--- config.mk ---
export PLATFORM = asap7
export DESIGN_NAME = sample_scheduler
export DESIGN_NICKNAME = d
export VERILOG_FILES = /design/src/rtl/sample_scheduler.sv
export SDC_FILE = /design/constraint.sdc
export NUM_CORES = 1
export LEC_CHECK = 0
export ABC_AREA = 1
export BUFFER_PORTS_ARGS = -buffer_cell BUFx4_ASAP7_75t_R
export CAP_MARGIN = 20
export CORE_ASPECT_RATIO = 1.1
export CORE_UTILIZATION = 35
export CORNER = WC
export DETAILED_ROUTE_END_ITERATION = 10
export PLACE_DENSITY_LB_ADDON = 0.3
export SLEW_MARGIN = 20
export SYNTH_ARGS = -nofsm -noshare
export SYNTH_HDL_FRONTEND = slang
export SYNTH_SLANG_ARGS = --single-unit
--- constraint.sdc ---
# times in ps, capacitances in fF
create_clock -name clk -period 1090 [get_ports clk]
set_input_delay 163.5 -clock clk [delete_from_list [all_inputs] [get_ports clk]]
set_output_delay 163.5 -clock clk [all_outputs]
set_load 2 [all_outputs]
--- src/rtl/sample_scheduler.sv ---
// sample_scheduler: walks a triangle's bounding box in raster order at the subsample pitch,
// emitting one candidate sample per cycle and holding off upstream while the walk runs.
module sample_scheduler #(
    parameter int SIGFIG = 24,
    parameter int RADIX  = 10,
    parameter int VERTS  = 3,
    parameter int AXIS   = 3,
    parameter int COLORS = 3
) (
    input  logic                     clk,
    input  logic                     rst,
    input  logic signed [SIGFIG-1:0] tri_R13S [VERTS][AXIS],
    input  logic        [SIGFIG-1:0] color_R13U [COLORS],
    input  logic signed [SIGFIG-1:0] box_R13S [2][2],
    input  logic                     validTri_R13H,
    input  logic        [3:0]        subSample_RnnnnU,
    output logic                     halt_RnnnnL,
    output logic signed [SIGFIG-1:0] tri_R14S [VERTS][AXIS],
    output logic        [SIGFIG-1:0] color_R14U [COLORS],
    output logic signed [SIGFIG-1:0] sample_R14S [2],
    output logic                     validSamp_R14H
);
    typedef enum logic {WAIT, TEST} state_e;

    localparam logic [SIGFIG-1:0] PIX = {{(SIGFIG-1){1'b0}}, 1'b1} << RADIX;

    state_e                    state_q;
    logic                      halt_q;
    logic                      valid_q;
    logic signed [SIGFIG-1:0]  tri_q [VERTS][AXIS];
    logic        [SIGFIG-1:0]  color_q [COLORS];
    logic signed [SIGFIG-1:0]  box_q [2][2];
    logic signed [SIGFIG-1:0]  samp_q [2];
    logic        [SIGFIG-1:0]  step_q;
    logic        [SIGFIG-1:0]  step_d;
    logic signed [SIGFIG:0]    nx_d;
    logic signed [SIGFIG:0]    ny_d;
    logic                      x_fits;
    logic                      y_fits;

    // highest set bit wins; no bits set falls back to one-pixel pitch
    always_comb begin
        step_d = subSample_RnnnnU[3] ? PIX :
                 subSample_RnnnnU[2] ? PIX >> 1 :
                 subSample_RnnnnU[1] ? PIX >> 2 :
                 subSample_RnnnnU[0] ? PIX >> 3 : PIX;
        nx_d   = $signed({samp_q[0][SIGFIG-1], samp_q[0]}) + $signed({1'b0, step_q});
        ny_d   = $signed({samp_q[1][SIGFIG-1], samp_q[1]}) + $signed({1'b0, step_q});
        x_fits = nx_d <= $signed({box_q[1][0][SIGFIG-1], box_q[1][0]});
        y_fits = ny_d <= $signed({box_q[1][1][SIGFIG-1], box_q[1][1]});
    end

    always_ff @(posedge clk) begin
        if (rst) begin
            state_q <= WAIT;
            halt_q  <= 1'b1;
            valid_q <= 1'b0;
            tri_q   <= '{default: '0};
            color_q <= '{default: '0};
            box_q   <= '{default: '0};
            samp_q  <= '{default: '0};
            step_q  <= '0;
        end else if (state_q == WAIT) begin
            if (validTri_R13H) begin
                state_q <= TEST;
                halt_q  <= 1'b0;
                valid_q <= 1'b1;
                tri_q   <= tri_R13S;
                color_q <= color_R13U;
                box_q   <= box_R13S;
                samp_q  <= box_R13S[0];
                step_q  <= step_d;
            end
        end else if (x_fits) begin
            samp_q[0] <= nx_d[SIGFIG-1:0];
        end else if (y_fits) begin
            samp_q[0] <= box_q[0][0];
            samp_q[1] <= ny_d[SIGFIG-1:0];
        end else begin
            state_q <= WAIT;
            halt_q  <= 1'b1;
            valid_q <= 1'b0;
        end
    end

    assign halt_RnnnnL    = halt_q;
    assign validSamp_R14H = valid_q;
    assign tri_R14S       = tri_q;
    assign color_R14U     = color_q;
    assign sample_R14S    = samp_q;
endmodule

==> reports/summary.txt, run 1 <==
peak supply drop - 1.18 mV
end of the worst hold path - tri_R14S[158]
FF-to-FF path depth - 18
site row count - 114
Max Slew Vio Count - 0
FF/Latch Area - 121 um^2
Area Overhead vs Synth - 28.4%
Num Clock Sinks - 415
clock-pin slew on the worst setup and hold paths - 25 ps
Slew Limit Headroom - 19.3%
FMAX - 1030 MHz
via count - 23200
setup bufs post-CTS - 0
largest family of logic cells by synthesized area - compound AO/OA/AOI/OAI gates
Clock H-tree levels - 1
Hold Startpoint - tri_R13S[158]
Num CTS Buffers - 26
pwr dens - 2870 nW/um^2
vias per inst - 6.83
vias in the first global route - 21500
Starting DRT DRC Count - 369
Mapped Cells - 2463
DRC - 0
Compound-Gate Fraction of Synth Area - 34.7%
setup tns final - 0 ps
largest net degree at the start of global routing - 106
Layout Skew - 15.8 ps
WL/cell - 2.61 um
final hold vios - 0
die width - 30.1 um
DRT Pass-1 Iters - 6
IO Count - 729
P_leak - 5290 nW
CTS Buffer Depth - 3
Hold/Removal Path Class - in -> reg
number of nets in the layout - 3484
reg-to-reg endpoint - sample_R14S[40]
worst-margin pin slew - 258 ps
Die Ht - 32.9 um
crit path time final - 971 ps
# setup viols final - 0
Post-Synthesis Cell Area - 304 um^2
Clk Latency, worst-skew pair - 143 ps
overall routing resource usage - 10.4%
Cell variety after synth - 34
M2 wire length - 3140 um
# hold bufs at CTS - 0
die area - 992 um^2
critical-path cell list - INVx1 > FAx1 > INVx1 > NAND2x1 > AOI21x1 > NAND3x1 > NOR2x1 > XOR2x1 > AOI21x1 > NAND2x1 > NOR2x1 > NAND3x1 > AOI21x1 > OAI21x1 > OAI21x1 > BUFx2 > AOI21x1 > NOR2x2
M3 Wirelength - 3500 um
Seq cells post-synth - 415
clock root cell - BUFx8
syn avg cell area - 0.124 um^2
WL final - 8850 um
post-layout power - 1.12 mW
XOR/XNOR Fraction of Synth Area - 1.85%
CP delay by family, top - compound AO/OA/AOI/OAI gates
Critical Path Source Type - register
flop2flop setup slack - 119 ps
Final Wtd Congestion - 0.614
Detail Placement HPWL - 6820 um
post-cts resize count - 0
WP data required - 1202 ps
M4 WL - 1420 um
Net Count, Synth - 2857
first-pass GRT wire length - 12800 um
initial core utilization - 35.2%
core area - 864 um^2
Slowest-stage cell, CP - DFFHQNx1
post-route clock period utilization - 89.1%
WP buf/inv - 3
share of cells above drive strength 1 - 53.5%
largest stage delay on the critical path - 125 ps
crit end category - register
Synth warnings - 1
area of the multi-input gates - 150 um^2
simple-gate share of the synthesized area - 12.2%
Worst Path Max Fanout - 18
Max Cap Violations - 0
Port Buf Inserts - 728
status - complete, no violations
sequential fraction of the synthesis area - 39.8%
Arr. time, crit path - 1083 ps
post-synthesis adder-cell area fraction - 0.417%
fillers - 4254
RSZ-0062 raised after global routing - false
CP Class - reg -> reg
Routed Antenna Nets - 0
reg-to-reg startpoint - step_q[8]
CP most frequent cell - AOI21x1
worst hold path stage count - 2
CTS tree - done
ant diodes - 0
GRT Residual Overflow - 0
flip-flops by register name (all words and copies together) (netlist names):
signal          flops
box_q              72
color_R14U         72
halt_RnnnnL         1
sample_R14S        48
state_q             1
step_q              4
tri_R14S          216
validSamp_R14H      1
synth_stat cells (all sizes together):
cell type | count | area [um^2]
OA21 | 716 | 73.1
INV | 472 | 20.7
DFFHQN | 415 | 121
BUF | 164 | 12.8
NOR2 | 143 | 13.6
NAND2 | 122 | 11.0
AOI21 | 118 | 13.8
OAI21 | 118 | 13.8
NAND3 | 30 | 5.47
XOR2 | 27 | 4.36
AO21 | 26 | 2.27
AND2 | 25 | 2.19
OR2 | 20 | 1.75
OA211 | 13 | 1.52
AND3 | 11 | 0.962
NOR3 | 9 | 1.44
XNOR2 | 8 | 1.28
MAJ | 5 | 0.656
AOI22 | 4 | 0.583
OR4 | 4 | 0.408
FA | 3 | 0.612
OAI22 | 3 | 0.437
OR3 | 3 | 0.262
AND4 | 2 | 0.204
AO32 | 1 | 0.117
AOI221 | 1 | 0.204
cell usage in the layout (no fill, tap or decap), drive strengths merged:
cell type / n
AND4: 2
XNOR2: 8
AOI22: 4
FA: 3
OR3: 3
XOR2: 27
OAI21: 118
CKINVDC: 1
AND3: 11
BUF: 808
OR4: 4
OAI22: 3
DFFHQN: 415
NOR2: 143
INV: 474
MAJ: 5
OR2: 20
OA21: 716
NAND2: 122
OA211: 13
AND2: 25
AOI221: 1
AO32: 1
NAND3: 30
NOR3: 9
AOI21: 118
AO21: 26
area by class of cell:
cell class | count | share of cell area (%)
sequential | 415 | 31.0
clock buffer | 45 | 2.88
timing repair buffer | 763 | 20.2
clock inverter | 3 | 0.138
multi-input combinational | 1412 | 38.4
tap | 286 | 2.13
inverter | 472 | 5.34
where the power goes:
part | total (mW) | switching (mW) | internal (mW)
sequential | 0.429 | 0.0213 | 0.407
clock | 0.302 | 0.132 | 0.170
combinational | 0.390 | 0.193 | 0.194
total | 1.12 | 0.346 | 0.770
how the worst max path moves through the flow:
stage | slack, ps | startpoint | endpoint | cells past startpoint
2_1_floorplan | 217 | sample_R14S[32] | sample_R14S[37] | 18
4_1_cts | 114 | step_q[8] | sample_R14S[40] | 18
5_1_grt | 66 | step_q[8] | sample_R14S[41] | 18
3_5_place_dp | 128 | step_q[8] | sample_R14S[44] | 18
3_3_place_gp | 132 | step_q[8] | sample_R14S[43] | 18
6_report | 119 | step_q[8] | sample_R14S[40] | 18
logic make-up after synthesis:
kind of cell	after synthesis
AOI/OAI and AO/OA	1000
xor gates and xnor gates	35
adders and majority gates	8
buffers and inverters	636
DFF	415
and+or+nand+nor	369
per-stage QoR:
step | hold slack, ps | utilization, % | setup slack, ps | std cells | area, um^2
finish | 65.7 | 45.2 | 119 | 3396 | 391
global route | 54.4 | 45.2 | 66.2 | 3396 | 391
CTS | 55.8 | 45.0 | 114 | 3389 | 389
detailed placement | 80.9 | 43.6 | 128 | 3341 | 377
global placement | 80.4 | 43.6 | 132 | 3341 | 377
floorplan | 75.9 | - | 217 | 2463 | 304
per-layer routing:
| layer | track usage [%] | share of wire (%) | vias to the layer above |
|---|---|---|---|
| M1 | - | - | 9105 |
| M2 | 21.7 | 36 | 12100 |
| M3 | 17.4 | 40 | 1478 |
| M4 | 7.71 | 16 | 496 |
| M5 | 5.18 | 8.9 | 10 |
| M6 | 0 | 0 | 0 |
| M7 | 0 | 0 | - |
Note: power is estimated with default switching activity, not from simulation.
==> run 2, diff against run 1 <==
--- a/config.mk
+++ b/config.mk
@@ -7,12 +7,12 @@
 export LEC_CHECK = 0
 export ABC_AREA = 1
 export BUFFER_PORTS_ARGS = -buffer_cell BUFx4_ASAP7_75t_R
-export CAP_MARGIN = 20
 export CORE_ASPECT_RATIO = 1.1
 export CORE_UTILIZATION = 35
 export CORNER = WC
 export DETAILED_ROUTE_END_ITERATION = 10
 export PLACE_DENSITY_LB_ADDON = 0.3
+export RECOVER_POWER = 25
 export SLEW_MARGIN = 20
 export SYNTH_ARGS = -nofsm -noshare
 export SYNTH_HDL_FRONTEND = slang
==> reports/summary.txt, run 2 (synthesis results as in run 1) <==
vias per inst - 6.84 (was 6.83)
Final WS setup - 118 ps (was 119 ps)
first-pass GRT wire length - 12800 um (unchanged)
most frequent cells in the layout - 728 x BUFx4, 716 x OA21x2, 463 x INVx1, 415 x DFFHQNx1, 124 x NOR2x1 (was 728 x BUFx4, 716 x OA21x2, 462 x INVx1, 414 x DFFHQNx1, 124 x NOR2x1)
Area Overhead vs Synth - 28.3% (was 28.4%)
Num Clock Sinks - 415 (unchanged)
ant diodes - 0 (unchanged)
critical path startpoint - step_q[8] (unchanged)
reg-to-reg startpoint - step_q[8] (unchanged)
P_leak - 5290 nW (about the same)
site row count - 114 (unchanged)
RSZ-0062 raised after global routing - false (unchanged)
overall routing resource usage - 10.4% (unchanged)
DRC - 0 (unchanged)
peak supply drop - 1.18 mV (about the same)
CTS tree - done (unchanged)
Routed Antenna Nets - 0 (unchanged)
die area - 992 um^2 (unchanged)
die width - 30.1 um (unchanged)
share of cells above drive strength 1 - 53.4% (was 53.5%)
violated checks - max-slew violations
number of flip-flops under the largest register name - 216 (unchanged)
Num CTS Buffers - 26 (unchanged)
Clock H-tree levels - 1 (unchanged)
# hold bufs at CTS - 0 (unchanged)
core area - 864 um^2 (unchanged)
Slew Limit Headroom - -77.4% (was 19.3%)
CP Class - reg -> reg (unchanged)
via count - 23200 (about the same)
WL/cell - 2.61 um (unchanged)
GRT Residual Overflow - 0 (unchanged)
clock root cell - BUFx8 (unchanged)
Arr. time, crit path - 1083 ps (about the same)
crit end category - register (unchanged)
number of nets in the layout - 3484 (unchanged)
# setup viols final - 0 (unchanged)
pwr dens - 2870 nW/um^2 (about the same)
WL final - 8850 um (unchanged)
Hold Startpoint - tri_R13S[158] (unchanged)
status - finished, violations left (was complete, no violations)
final hold vios - 0 (unchanged)
Final Wtd Congestion - 0.614 (unchanged)
Max Cap Violations - 0 (unchanged)
largest net degree at the start of global routing - 106 (unchanged)
Layout Skew - 15.8 ps (about the same)
post-cts resize count - 0 (unchanged)
most common cell after layout, fill and taps aside - BUFx4 (unchanged)
Detail Placement HPWL - 6820 um (unchanged)
Place WS - 128 ps (unchanged)
Worst Path Max Fanout - 18 (unchanged)
Starting DRT DRC Count - 369 (unchanged)
clock-pin slew on the worst setup and hold paths - 25 ps (about the same)
vias in the first global route - 21500 (unchanged)
post-layout power - 1.12 mW (about the same)
IO Count - 729 (unchanged)
Critical Path Source Type - register (unchanged)
FMAX - 1030 MHz (about the same)
crit path time final - 972 ps (was 971 ps)
worst-margin pin slew - 568 ps (was 258 ps)
DRT Pass-1 Iters - 6 (unchanged)
WP data required - 1202 ps (about the same)
initial core utilization - 35.2% (unchanged)
Worst Hold Margin - 65.7 ps (about the same)
CTS Buffer Depth - 3 (unchanged)
setup tns final - 0 ps (unchanged)
Hold/Removal Path Class - in -> reg (unchanged)
post-route clock period utilization - 89.1% (about the same)
setup bufs post-CTS - 0 (unchanged)
Max Slew Vio Count - 43 (was 0)
Port Buf Inserts - 728 (unchanged)
Util after Layout - 45.2% (about the same)
Clk Latency, worst-skew pair - 143 ps (about the same)
Die Ht - 32.9 um (unchanged)
run 2: changes by cell type in the layout (fill, tap and decap cells not counted):
cell      delta
DFFHQNx1     +1
INVx1        +1
DFFHQNx2     -1
BUFx2        +1
INVx4        -1
BUFx5        -1
run 2: per-layer routing:
metal	up-vias	GRT usage, %	wire length (um)
M5	10	5.18	786
M1	9105	-	-
M4	496	7.71	1420
M2	12100	21.7	3140
M7	-	0	0
M6	0	0	0
M3	1486	17.4	3500
run 2: final timing paths:
kind | end | cells past startpoint | slack, ps
max | sample_R14S[40] | 18 | 118
min | tri_R14S[158] | 2 | 66
max reg2reg | sample_R14S[40] | 18 | 118
min reg2reg | validSamp_R14H | 1 | 80
run 2: where the power goes:
part / total [mW] / switching, mW / internal, mW
Combinational: 0.391 / 0.193 / 0.194
Clock: 0.302 / 0.132 / 0.170
Sequential: 0.429 / 0.0213 / 0.407
run 2: stage by stage:
step | instances | area, um^2
detailed placement | 3341 | 377
global placement | 3341 | 377
floorplan | 2463 | 304
finish | 3396 | 391
CTS | 3389 | 389
global route | 3396 | 391
run 2: layout make-up:
cell class	count	area, um^2
sequential	415	121
clock buffer	45	11.3
fill	4259	474
tap	286	8.34
clock inverter	3	0.539
multi-input combinational	1412	150
timing repair buffer	763	78.8
inverter	472	20.8
run 2: worst max-delay path, cell delays in order, from the launching register on:
cell and delay (ps):
DFFHQNx1 125, INVx1 49, FAx1 61, INVx1 53, NAND2x1 35, AOI21x1 49, NAND3x1 52, NOR2x1 45
XOR2x1 47, AOI21x1 27, NAND2x1 25, NOR2x1 33, NAND3x1 30, AOI21x1 23, OAI21x1 55, OAI21x1 31
BUFx2 104, AOI21x1 55, NOR2x2 20
